--- src/rtl/axil_reg_if_wr_if.sv ---
// axil_reg_if_wr_if: AXI4-lite write channel bundle (AW, W, B) between an upstream master and axil_reg_if_wr
// master modport: drives awaddr/awprot/awvalid, wdata/wstrb/wvalid, bready; sees awready, wready, bresp, bvalid
// slave modport: the mirror image, used by axil_reg_if_wr
interface axil_reg_if_wr_if #(
  parameter int DATA_WIDTH = 32,
  parameter int ADDR_WIDTH = 32,
  parameter int STRB_WIDTH = DATA_WIDTH / 8
);
  logic [ADDR_WIDTH-1:0] awaddr;
  logic [2:0] awprot;
  logic awvalid;
  logic awready;
  logic [DATA_WIDTH-1:0] wdata;
  logic [STRB_WIDTH-1:0] wstrb;
  logic wvalid;
  logic wready;
  logic [1:0] bresp;
  logic bvalid;
  logic bready;
  modport master (
    output awaddr, awprot, awvalid, wdata, wstrb, wvalid, bready,
    input awready, wready, bresp, bvalid
  );
  modport slave (
    input awaddr, awprot, awvalid, wdata, wstrb, wvalid, bready,
    output awready, wready, bresp, bvalid
  );
endinterface

--- src/rtl/axil_reg_if_wr.sv ---
// axil_reg_if_wr: AXI4-lite write endpoint turning AW/W/B handshakes into a register write strobe with wait/ack
// clk, rst        : clock, synchronous active-high reset
// s_axil          : AXI4-lite write channels (slave side); awprot is accepted and discarded
// reg_wr_addr/data/strb : held AW/W contents, stable while reg_wr_en is high
// reg_wr_en       : high for the whole access
// reg_wr_wait/ack : register side stall / acceptance; wait=0 without ack is a decode miss (SLVERR)
// AXIL_REG_IF_WR_TIMEOUT_EN : when defined, an access lasts at most TIMEOUT cycles before completing SLVERR
module axil_reg_if_wr #(
  parameter int DATA_WIDTH = 32,
  parameter int ADDR_WIDTH = 32,
  parameter int STRB_WIDTH = DATA_WIDTH / 8,
  parameter int TIMEOUT = 4
) (
  input logic clk,
  input logic rst,
  axil_reg_if_wr_if.slave s_axil,
  output logic [ADDR_WIDTH-1:0] reg_wr_addr,
  output logic [DATA_WIDTH-1:0] reg_wr_data,
  output logic [STRB_WIDTH-1:0] reg_wr_strb,
  output logic reg_wr_en,
  input logic reg_wr_wait,
  input logic reg_wr_ack
);
  typedef enum logic [1:0] {IDLE, ACCESS, RESP} state_t;
  state_t state;
  logic aw_held, w_held;
  logic [ADDR_WIDTH-1:0] aw_addr;
  logic [DATA_WIDTH-1:0] w_data;
  logic [STRB_WIDTH-1:0] w_strb;
  logic timeout_hit;
  assign s_axil.awready = !aw_held;
  assign s_axil.wready = !w_held;
`ifdef AXIL_REG_IF_WR_TIMEOUT_EN
  localparam int CW = $clog2(TIMEOUT + 1);
  localparam logic [CW-1:0] T_LAST = CW'(TIMEOUT - 1);
  logic [CW-1:0] cnt;
  assign timeout_hit = cnt == T_LAST;
  always_ff @(posedge clk)
    cnt <= (rst || state != ACCESS) ? '0 : cnt + 1'b1;
`else
  assign timeout_hit = 1'b0;
`endif
  always_ff @(posedge clk) begin
    if (rst) begin
      state <= IDLE;
      aw_held <= 1'b0;
      w_held <= 1'b0;
      aw_addr <= '0;
      w_data <= '0;
      w_strb <= '0;
      s_axil.bvalid <= 1'b0;
      s_axil.bresp <= 2'b00;
      reg_wr_en <= 1'b0;
      reg_wr_addr <= '0;
      reg_wr_data <= '0;
      reg_wr_strb <= '0;
    end else begin
      if (!aw_held && s_axil.awvalid) begin
        aw_held <= 1'b1;
        aw_addr <= s_axil.awaddr;
      end
      if (!w_held && s_axil.wvalid) begin
        w_held <= 1'b1;
        w_data <= s_axil.wdata;
        w_strb <= s_axil.wstrb;
      end
      case (state)
        IDLE:
          if (aw_held && w_held) begin
            state <= ACCESS;
            reg_wr_en <= 1'b1;
            reg_wr_addr <= aw_addr;
            reg_wr_data <= w_data;
            reg_wr_strb <= w_strb;
          end
        ACCESS:
          if (reg_wr_ack || !reg_wr_wait || timeout_hit) begin
            state <= RESP;
            reg_wr_en <= 1'b0;
            s_axil.bvalid <= 1'b1;
            s_axil.bresp <= reg_wr_ack ? 2'b00 : 2'b10;
            aw_held <= 1'b0;
            w_held <= 1'b0;
          end
        RESP:
          if (s_axil.bready) begin
            state <= IDLE;
            s_axil.bvalid <= 1'b0;
          end
        default: state <= IDLE;
      endcase
    end
  end
endmodule

--- src/flat_wrapper.sv ---
// flat-port wrapper written by rule: the top's interface ports become plain ports
module axil_reg_if_wr_flat 
#(
  parameter int DATA_WIDTH = 32,
  parameter int ADDR_WIDTH = 32,
  parameter int STRB_WIDTH = DATA_WIDTH / 8,
  parameter int TIMEOUT = 4
)
  (clk, rst, reg_wr_addr, reg_wr_data, reg_wr_strb, reg_wr_en, reg_wr_wait, reg_wr_ack, s_axil_awaddr, s_axil_awprot, s_axil_awvalid, s_axil_wdata, s_axil_wstrb, s_axil_wvalid, s_axil_bready, s_axil_awready, s_axil_wready, s_axil_bresp, s_axil_bvalid);
  axil_reg_if_wr_if #(.DATA_WIDTH(DATA_WIDTH), .ADDR_WIDTH(ADDR_WIDTH), .STRB_WIDTH(STRB_WIDTH)) s_axil_i ();
  input logic clk;
  input logic rst;
  output logic [ADDR_WIDTH-1:0] reg_wr_addr;
  output logic [DATA_WIDTH-1:0] reg_wr_data;
  output logic [STRB_WIDTH-1:0] reg_wr_strb;
  output logic reg_wr_en;
  input logic reg_wr_wait;
  input logic reg_wr_ack;
  input wire logic [$bits(s_axil_i.awaddr)-1:0] s_axil_awaddr;
  input wire logic [$bits(s_axil_i.awprot)-1:0] s_axil_awprot;
  input wire logic [$bits(s_axil_i.awvalid)-1:0] s_axil_awvalid;
  input wire logic [$bits(s_axil_i.wdata)-1:0] s_axil_wdata;
  input wire logic [$bits(s_axil_i.wstrb)-1:0] s_axil_wstrb;
  input wire logic [$bits(s_axil_i.wvalid)-1:0] s_axil_wvalid;
  input wire logic [$bits(s_axil_i.bready)-1:0] s_axil_bready;
  output wire logic [$bits(s_axil_i.awready)-1:0] s_axil_awready;
  output wire logic [$bits(s_axil_i.wready)-1:0] s_axil_wready;
  output wire logic [$bits(s_axil_i.bresp)-1:0] s_axil_bresp;
  output wire logic [$bits(s_axil_i.bvalid)-1:0] s_axil_bvalid;
  assign s_axil_i.awaddr = s_axil_awaddr;
  assign s_axil_i.awprot = s_axil_awprot;
  assign s_axil_i.awvalid = s_axil_awvalid;
  assign s_axil_i.wdata = s_axil_wdata;
  assign s_axil_i.wstrb = s_axil_wstrb;
  assign s_axil_i.wvalid = s_axil_wvalid;
  assign s_axil_i.bready = s_axil_bready;
  assign s_axil_awready = s_axil_i.awready;
  assign s_axil_wready = s_axil_i.wready;
  assign s_axil_bresp = s_axil_i.bresp;
  assign s_axil_bvalid = s_axil_i.bvalid;
  axil_reg_if_wr #(.DATA_WIDTH(DATA_WIDTH), .ADDR_WIDTH(ADDR_WIDTH), .STRB_WIDTH(STRB_WIDTH), .TIMEOUT(TIMEOUT)) u_core (.clk(clk), .rst(rst), .s_axil(s_axil_i), .reg_wr_addr(reg_wr_addr), .reg_wr_data(reg_wr_data), .reg_wr_strb(reg_wr_strb), .reg_wr_en(reg_wr_en), .reg_wr_wait(reg_wr_wait), .reg_wr_ack(reg_wr_ack));
endmodule
--- config.mk ---
export PLATFORM = ihp-sg13g2
export DESIGN_NAME = axil_reg_if_wr_flat
export DESIGN_NICKNAME = d
export VERILOG_FILES = /design/src/rtl/axil_reg_if_wr_if.sv /design/src/rtl/axil_reg_if_wr.sv /design/src/flat_wrapper.sv
export SDC_FILE = /design/constraint.sdc
export NUM_CORES = 1
export LEC_CHECK = 0
export BUFFER_PORTS_ARGS = -buffer_cell sg13g2_buf_4
export CAP_MARGIN = 20
export CELL_PAD_IN_SITES_DETAIL_PLACEMENT = 1
export CELL_PAD_IN_SITES_GLOBAL_PLACEMENT = 1
export CORE_MARGIN = 20
export CORE_UTILIZATION = 49
export CTS_BUF_LIST = sg13g2_buf_4 sg13g2_buf_8
export DETAILED_ROUTE_END_ITERATION = 8
export PLACE_DENSITY = 0.91
export SYNTH_ARGS = -nofsm -noshare
export SYNTH_HDL_FRONTEND = slang
export SYNTH_SLANG_ARGS = --single-unit
--- constraint.sdc ---
create_clock -name clk -period 2.5 [get_ports clk]
set_clock_uncertainty 0.05 [all_clocks]
set_input_delay 0.375 -clock clk [delete_from_list [all_inputs] [get_ports clk]]
set_output_delay 0.375 -clock clk [all_outputs]
set_load 0.005 [all_outputs]
# Word-level counts from Yosys, hierarchy flattened
# Index checks and enable logic that the tools add are counted.
# totals
reg_bits,144
in_bits,78
output_inout_bits,74
elab_cells,49
# classes
n_eq_ne,5
mux,17
n_reduce_logical,15
# op_table
operator,count
1-bit 2-to-1 mux,10
3-bit AND reduction,3
2-bit 2-to-1 mux,4
2-bit one-hot mux with 3 select lines,1
"2-bit by 1-bit inequality test with 1-bit output, second input constant",2
1-bit one-hot mux with 2 select lines,2
2-bit AND reduction,2
2-bit nonzero test,2
1-bit logical AND,3
1-bit zero test,3
"2-bit by 1-bit equality test with 1-bit output, second input constant",1
"2-bit equality test, second input constant",1
2-bit zero test,1
"2-bit inequality test, second input constant",1
1-bit logical OR,1

# Longest topological paths before layout
# Gate-level depths: netlist of the first run.
# logic_depth
word_depth,5
depth_mapped,6
depth_no_buf,3

# Least setup slack after synthesis of the first run
# No wires, ideal clock.
# synth_path
path_type,input-to-reg
startpoint,input port rst
endpoint,register u_core.reg_wr_addr[0]
setup_time_ns,0.123
arrival_time_ns,0.825
t_required_ns,2.327
slack_ns,1.502
cell_stages,5
n_path_buf,3
cell_sequence,buf_2 -> buf_2 -> buf_2 -> nor2b_1 -> mux2_2
# synth_lines
element,line,source
start: declaration,flat_wrapper.sv:12,input logic rst;
end signal: assignment,axil_reg_if_wr.sv:72,reg_wr_addr <= aw_addr;
end: declaration,axil_reg_if_wr.sv:17,"output logic [ADDR_WIDTH-1:0] reg_wr_addr,"

# Final worst setup path of the first run
# layout_path
startpoint,register u_core.aw_held
endpoint,register u_core.reg_wr_data[7]
# layout_via
elab_chain_len,2
# layout_rtl
element,line,source
start: declaration,axil_reg_if_wr.sv:26,"logic aw_held, w_held;"
start signal: assignment,axil_reg_if_wr.sv:46,aw_held <= 1'b0;
start signal: assignment,axil_reg_if_wr.sv:59,aw_held <= 1'b1;
start signal: assignment,axil_reg_if_wr.sv:82,aw_held <= 1'b0;
1-bit logical AND,axil_reg_if_wr.sv:69,if (aw_held && w_held) begin
2-bit AND reduction (no line),--,
end signal: assignment,axil_reg_if_wr.sv:73,reg_wr_data <= w_data;
end: declaration,axil_reg_if_wr.sv:18,"output logic [DATA_WIDTH-1:0] reg_wr_data,"
# Every way passes these cells.
# A chain may end at the register's enable or synchronous reset.

==> metrics.txt, run 1 <==
outcome finished, violations left; violated checks fanout limit; final period utilization about three fifths; cts bufs inserted 49; unrepaired setup endpoints after global routing false; count of antenna diodes in the layout 0; global-route usage over all layers 9.440%; worst slew pin tran between 0.4 and 0.5 ns; leakage dissipation 465.7 nW; via count of the first global-routing pass 5761; remaining global-route overflow 0; Min-Delay Startpoint s_axil_wdata[9]; setup TNS after final layout 0 ns; switching pwr around 950 uW; Synth Flop Type sg13g2_dfrbpq_1; Synthesis Warnings 1; number of stages on the worst hold path 3; post-route DRC violation count 0; critical path start-end classification reg2reg; number of placement rows 40; synthesized netlist cell count 632; via count 5172; share of total power in sequential cells a little under three fifths; routability-driven placement congestion ratio 0.5491; number of H-tree levels 5; number of buffers inserted to repair setup after CTS 0; sequential element share of the synthesized area 58.17%; I/O pin count 152; Synth Area per Inst 19.05 sq um; area of the core region 23660 sq um; endpoint with the worst hold slack u_core.w_data[9]$_SDFFE_PP0P_; wirelength, routed 27140 microns; maximum number of pins on one net before global-route repair 17; drt first-iter violations roughly 240; maximum vdd drop approximately 5700 uV; critical path endpoint category flop; min cycle time layout 1.528 ns; count of unique library cells instantiated by Yosys 23; topmost layer with routed signal wires Metal5; number of I/O port buffers 147; Relative slew margins 83.96%; Routed WL per cell 27.11 microns; full die area between 30000 and 40000 sq um; CTS Buffer Depth 3; fraction of layout instances using a drive strength above 1 a little over a fifth; Setup-failing EPs final 0; initial antenna violation count 0; number of max-fanout violations in the final report 1; layout-stage area growth over the synthesis result 35.14%; Post-Synthesis Cell Area 12040 sq um; cell count of the worst reg-to-reg path 5; final antenna-violating net count 0; Max Fclk 654.3 MHz; global-route wire length before repair 41670 microns; TritonRoute pass-1 iters 4; buffer cell driving the clock tree root sg13g2_buf_8; number of resized instances in the post-cts repair step 0; Tap Count 0; switching power as a share of total power 16.54%; Synth Register Bits 143; register-to-register setup slack 0.97 ns; PD cells 354.7 nW/um^2; mean number of vias per cell 5.167; Internal Power 4.817 mW; TritonCTS clock tree done; number of sinks handled by clock tree synthesis 143; number of hold buffers added after cts 0; clock latency reported for the late side of the worst-skew pair 0.30 ns; Metal3 wire length 10580 microns; DP Wirelength between 15000 and 20000 microns; CP Data Arrival Time roughly 1.7 ns; Comb power frac 5.9%; Die X-Extent about 200 microns; number of endpoints with negative hold slack in the final report 0; CTS clk-pin slew, worst paths ~0.030 ns; vertical die dimension 196.8 microns; Final Net Count about 1.1k; Critical R2R Capture u_core.reg_wr_data[7]$_SDFFE_PP0P_; length of routed Metal4 wiring 359 microns; initial cell density of the core 50.90%; part of the power in the clock network 38.2%; max-capacitance violation count 0; Worst Path Required 2.62 ns; worst reg2reg startpoint u_core.aw_held$_SDFF_PP0_; smallest hold slack 0.1965 ns; number of max-slew violations in the final report 0; sum of routed wire segments on Metal2 16180 microns; startpoint types flop; HP Class in2reg; Worst Path Max Fanout 8
==> sequential cells by signal, indices dropped and copies added (netlist names) <==
name,cells
u_core.aw_addr,32
u_core.reg_wr_addr,32
u_core.reg_wr_data,32
u_core.w_data,32
u_core.reg_wr_strb,4
u_core.w_strb,4
u_core.state,2
u_core.aw_held,1
u_core.reg_wr_en,1
u_core.s_axil.bresp,1
u_core.s_axil.bvalid,1
u_core.w_held,1
==> kinds of logic (layout without fill, tap and decap cells) <==
logic type	count (synthesis)	after routing	synth area share, %
AO/OA/AOI/OAI	75	75	5.725
buffers and inverters	53	280	5.650
flip-flops	143	143	58.17
multiplexers	68	68	10.37
other	2	144	0.1205
AND/OR/NAND/NOR	291	291	19.96
==> power by group through the flow <==
stage               sequential [mW]  clock [mW]  combinational, mW
floorplan                      3.24           0              0.215
global placement               3.25           0              0.316
detailed placement             3.25           0              0.327
CTS                            3.23        2.23              0.335
global route                   3.23        2.34              0.375
finish                         3.23        2.21              0.340
==> synthesized netlist by cell type, types with 2 or more instances <==
master,n,area [sq um]
sg13g2_a21oi_1,72,653.2
sg13g2_buf_1,6,43.55
sg13g2_buf_16,3,136.1
sg13g2_buf_2,29,263.1
sg13g2_buf_4,6,87.09
sg13g2_buf_8,5,117.9
sg13g2_dfrbpq_1,143,7005
sg13g2_inv_1,2,10.89
sg13g2_inv_4,2,21.77
sg13g2_mux2_1,60,1089
sg13g2_mux2_2,8,159.7
sg13g2_nand2_1,137,994.3
sg13g2_nand2b_1,6,54.43
sg13g2_nor2_1,3,21.77
sg13g2_nor2b_1,141,1279
sg13g2_nor3_1,2,18.14
==> per-stage QoR <==
step	std cells	cell area, sq um	utilization (%)	power [mW]	setup slack, ns
final	1001	16270	68.78	5.772	0.9717
after global routing	1001	16270	68.78	5.941	0.8282
after CTS	1001	16270	68.78	5.792	0.9364
after detailed placement	937	15040	63.55	3.576	0.8653
after global placement	937	15040	63.55	3.561	0.9544
after floorplan	774	13070	-	3.455	1.502
==> how the worst max path moves through the flow <==
stage,startpoint,to,slack [ns],cells past startpoint
4_1_cts,u_core.aw_held$_SDFF_PP0_,u_core.reg_wr_data[7]$_SDFFE_PP0P_,0.94,5
3_3_place_gp,s_axil_awvalid,u_core.aw_addr[4]$_SDFFE_PP0P_,0.95,6
3_5_place_dp,s_axil_awvalid,u_core.aw_addr[17]$_SDFFE_PP0P_,0.87,6
6_report,u_core.aw_held$_SDFF_PP0_,u_core.reg_wr_data[7]$_SDFFE_PP0P_,0.97,5
5_1_grt,u_core.aw_held$_SDFF_PP0_,u_core.reg_wr_data[7]$_SDFFE_PP0P_,0.83,5
2_1_floorplan,rst,u_core.reg_wr_addr[0]$_SDFFE_PP0P_,1.50,5
==> cell usage in the layout, fill, tap and decap left out, types with 2 or more instances in the layout <==
cell             Yosys  routed
sg13g2_tiehi         1     143
sg13g2_a21oi_1      72      72
sg13g2_buf_4         6     147
sg13g2_nor2_1        3       3
sg13g2_mux2_2        8       8
sg13g2_inv_1         2      17
sg13g2_buf_8         5      49
sg13g2_mux2_1       60      60
sg13g2_nor2b_1     141     141
sg13g2_nor3_1        2       2
sg13g2_dfrbpq_1    143     143
sg13g2_buf_2        29       3
sg13g2_nand2_1     137     137
sg13g2_nand2b_1      6       6
sg13g2_inv_4         2       2
sg13g2_buf_1         6      62
==> final cells by class <==
type	instances	area (sq um)
clock inverter	15	81.65
multi-input combinational	434	4342
sequential	143	7005
fill	1478	7386
clock buffer	49	1156
timing repair buffer	212	2611
tie	144	1045
inverter	4	32.66
==> routing by layer <==
metal	global-route usage [%]	vias up
Metal3	13.19	53
Metal4	0.09150	2
Metal2	25.99	2374
Metal1	-	2743
Metal5	0	-
==> worst max-delay path, stage by stage, from the launching register on <==
cell	delay [ns]
sg13g2_dfrbpq_1	0.22
sg13g2_inv_4	0.05
sg13g2_nor4_2	0.35
sg13g2_buf_2	0.25
sg13g2_buf_1	0.24
sg13g2_mux2_1	0.24
(Power assumes the default switching activity.)
==> inputs of run 2 (changes only) <==
- CORE_UTILIZATION: 49 -> 45
- PLACE_DENSITY: 0.91 -> 0.85
- clock period: 2.5 -> 1.45 ns (I/O delays scaled with it)
==> run 2 against run 1 <==
  * The run still ends with fanout limit unresolved
  * Global-route usage fell by 1.2 points
  * Via count fell by 3.2%
  * Combinational power rose by 74%
  * Count of clock-buffer cells in the layout did not move
  * Die area rose by 7.1%
  * Worst setup slack got worse by 0.81 ns
  * Utilization fell by 5.5 points
  * Sequential share of layout area fell by 0.33 points
  * Critical endpoint is now u_core.reg_wr_data[19]$_SDFFE_PP0P_
  * Largest cell class unchanged
==> metrics.txt, run 2 (synthesized netlist as in run 1, its figures left out) <==
most common cell after layout, fill and taps aside sg13g2_buf_4; CTS clk-pin slew, worst paths 0.03 ns (about the same); ordered list of cells on the worst path inv_4 > nor4_2 > buf_2 > buf_1 > mux2_1; final antenna-violating net count 0 (unchanged); clock latency reported for the late side of the worst-skew pair 0.30 ns (about the same); number of placement rows 42 (+5.0%); Min-Delay Startpoint s_axil_wdata[17]; vertical die dimension 203.6 microns (+3.5%); number of buffers inserted to repair setup after CTS 0 (unchanged); mean number of vias per cell 4.957 (-4.1%); number of I/O port buffers 147 (unchanged); area of the multi-input gates 4342 sq um (unchanged); CTS Buffer Depth 3 (unchanged); Buf/Inv on CP 3 (unchanged); TritonCTS clock tree done; Worst Path Max Fanout 8 (unchanged); CP Data Arrival Time 1.42 ns (-0.23 ns); count of antenna diodes in the layout 0 (unchanged); DP Cell Count 946 (+0.96%); drt first-iter violations 166 (-30%); Routed WL per cell 25.00 microns (-7.8%); number of sinks handled by clock tree synthesis 143 (unchanged); startpoint types flop; buffer cell driving the clock tree root sg13g2_buf_8; critical path start-end classification reg2reg; beginning of the critical path u_core.aw_held$_SDFF_PP0_; standard cell with the maximum stage delay on the critical path sg13g2_buf_1; number of H-tree levels 5 (unchanged); cts bufs inserted 49 (unchanged); number of max-fanout violations in the final report 1 (unchanged); unrepaired setup endpoints after global routing false; layout-stage area growth over the synthesis result 36.18%; top cell family by delay on the critical path buffers and inverters; global-route usage over all layers 8.252% (-1.2 points); maximum vdd drop 14300 uV (+150%); violated checks fanout limit; fill cell total of the finished layout 1644 (+11%); remaining global-route overflow 0 (unchanged); area of the core region 25910 sq um (+9.5%); leakage dissipation 603.2 nW (+30%); Worst Path Required 1.58 ns (-1.04 ns); logic depth of the worst setup path including buffers 5 (unchanged); Setup-failing EPs final 0 (unchanged); setup TNS after final layout 0 ns (unchanged); via count 5007 (-3.2%); max-capacitance violation count 0 (unchanged); PD cells 606.6 nW/um^2 (+71%); outcome finished, violations left; capturing element of the worst setup path u_core.reg_wr_data[19]$_SDFFE_PP0P_; initial antenna violation count 0 (unchanged); Relative slew margins 90.21% (+6.2 points); final period utilization 88.76% (+28 points); critical path endpoint category flop; I/O pin count 152 (unchanged); post-route DRC violation count 0 (unchanged); Die X-Extent 203.6 microns (+3.5%); cell count of the worst reg-to-reg path 5 (unchanged); number of hold buffers added after cts 0 (unchanged); global-route wire length before repair 39300 microns (-5.7%); number of endpoints with negative hold slack in the final report 0 (unchanged); area taken by flip-flops and latches 7005 sq um (unchanged); number of max-slew violations in the final report 0 (unchanged); min cycle time layout 1.287 ns (-0.2413 ns); Tap Count 0 (unchanged); full die area 41450 sq um (+7.1%); Post-Layout Cell Count 1010 (+0.90%); wirelength, routed 25250 microns (-6.9%); register-to-register setup slack 0.16 ns (-0.81 ns); TritonRoute pass-1 iters 4 (unchanged); worst slew pin tran 0.2455 ns (-0.1567 ns); via count of the first global-routing pass 5663 (-1.7%); worst reg2reg startpoint u_core.aw_held$_SDFF_PP0_; routability-driven placement congestion ratio 0.5306 (-3.4%); most frequent cells in the layout sg13g2_buf_4 (152), sg13g2_dfrbpq_1 (143), sg13g2_tiehi (143); final core utilization 63.29% (-5.5 points); fraction of layout instances using a drive strength above 1 21.78% (+0.80 points); longest individual stage delay on the worst path 0.24 ns (-0.11 ns); HP Class in2reg; Final Net Count 1075 (+0.84%); number of resized instances in the post-cts repair step 0 (unchanged); Max Fclk 777.0 MHz (+19%); maximum number of pins on one net before global-route repair 17 (unchanged); Critical R2R Capture u_core.reg_wr_data[19]$_SDFFE_PP0P_; PnR Total Power 9.947 mW (+72%); initial cell density of the core 46.48% (-4.4 points); DP Wirelength 19590 microns (about the same)
-- run 2: changes by cell type in the layout (fill, tap and decap cells not counted) --
cell and delta:
sg13g2_buf_4 +5, sg13g2_buf_2 +4, sg13g2_buf_1 -1, sg13g2_buf_8 +1
-- run 2: through the flow --
step | worst slack [ns] | instance area [sq um] | hold WS [ns]
6_report | 0.1630 | 16400 | 0.03322
5_1_grt | 0.06323 | 16400 | 0.006916
4_1_cts | 0.1288 | 16400 | 0.01330
3_5_place_dp | 0.1366 | 15160 | 0.2389
3_3_place_gp | 0.1854 | 15160 | 0.2322
2_1_floorplan | 0.4683 | 13070 | 0.2219
-- run 2: report_power, final --
part / internal, mW / switching (mW)
logic: 0.304 / 0.286
clock network: 2.50 / 1.30
registers: 5.51 / 0.0461
total: 8.32 / 1.63
-- run 2: how the worst min path moves through the flow --
stage                     depth (start not counted)  slack (ns)                              end
after global routing                              3       0.007  u_core.aw_addr[21]$_SDFFE_PP0P_
after floorplan                                   2        0.22   u_core.aw_addr[0]$_SDFFE_PP0P_
final                                             3        0.03   u_core.w_data[17]$_SDFFE_PP0P_
after CTS                                         3        0.01   u_core.w_data[16]$_SDFFE_PP0P_
after global placement                            2        0.23   u_core.w_data[17]$_SDFFE_PP0P_
after detailed placement                          2        0.24  u_core.aw_addr[22]$_SDFFE_PP0P_
-- run 2: final cells by class --
type / instances / share of cell area, %
clock buffer: 49 / 7.048
clock inverter: 15 / 0.4979
inverter: 4 / 0.1992
multi-input combinational: 434 / 26.48
sequential: 143 / 42.72
tie: 144 / 6.373
timing repair buffer: 221 / 16.69
-- run 2: routing by layer --
| metal | vias to the layer above | wire (microns) | share of wire (%) | global-route usage, % |
|---|---|---|---|---|
| Metal5 | - | 0 | 0 | 0 |
| Metal4 | 0 | 134 | 0.53 | 0 |
| Metal3 | 26 | 10260 | 41 | 12.19 |
| Metal2 | 2227 | 14860 | 59 | 21.93 |
| Metal1 | 2754 | - | - | - |
-- run 2: worst min-delay path: cells and delay by family --
family,cells,cell delay (ns)
simple gates,1,0.03
buf+inv,1,0.06
compound gates,1,0.05
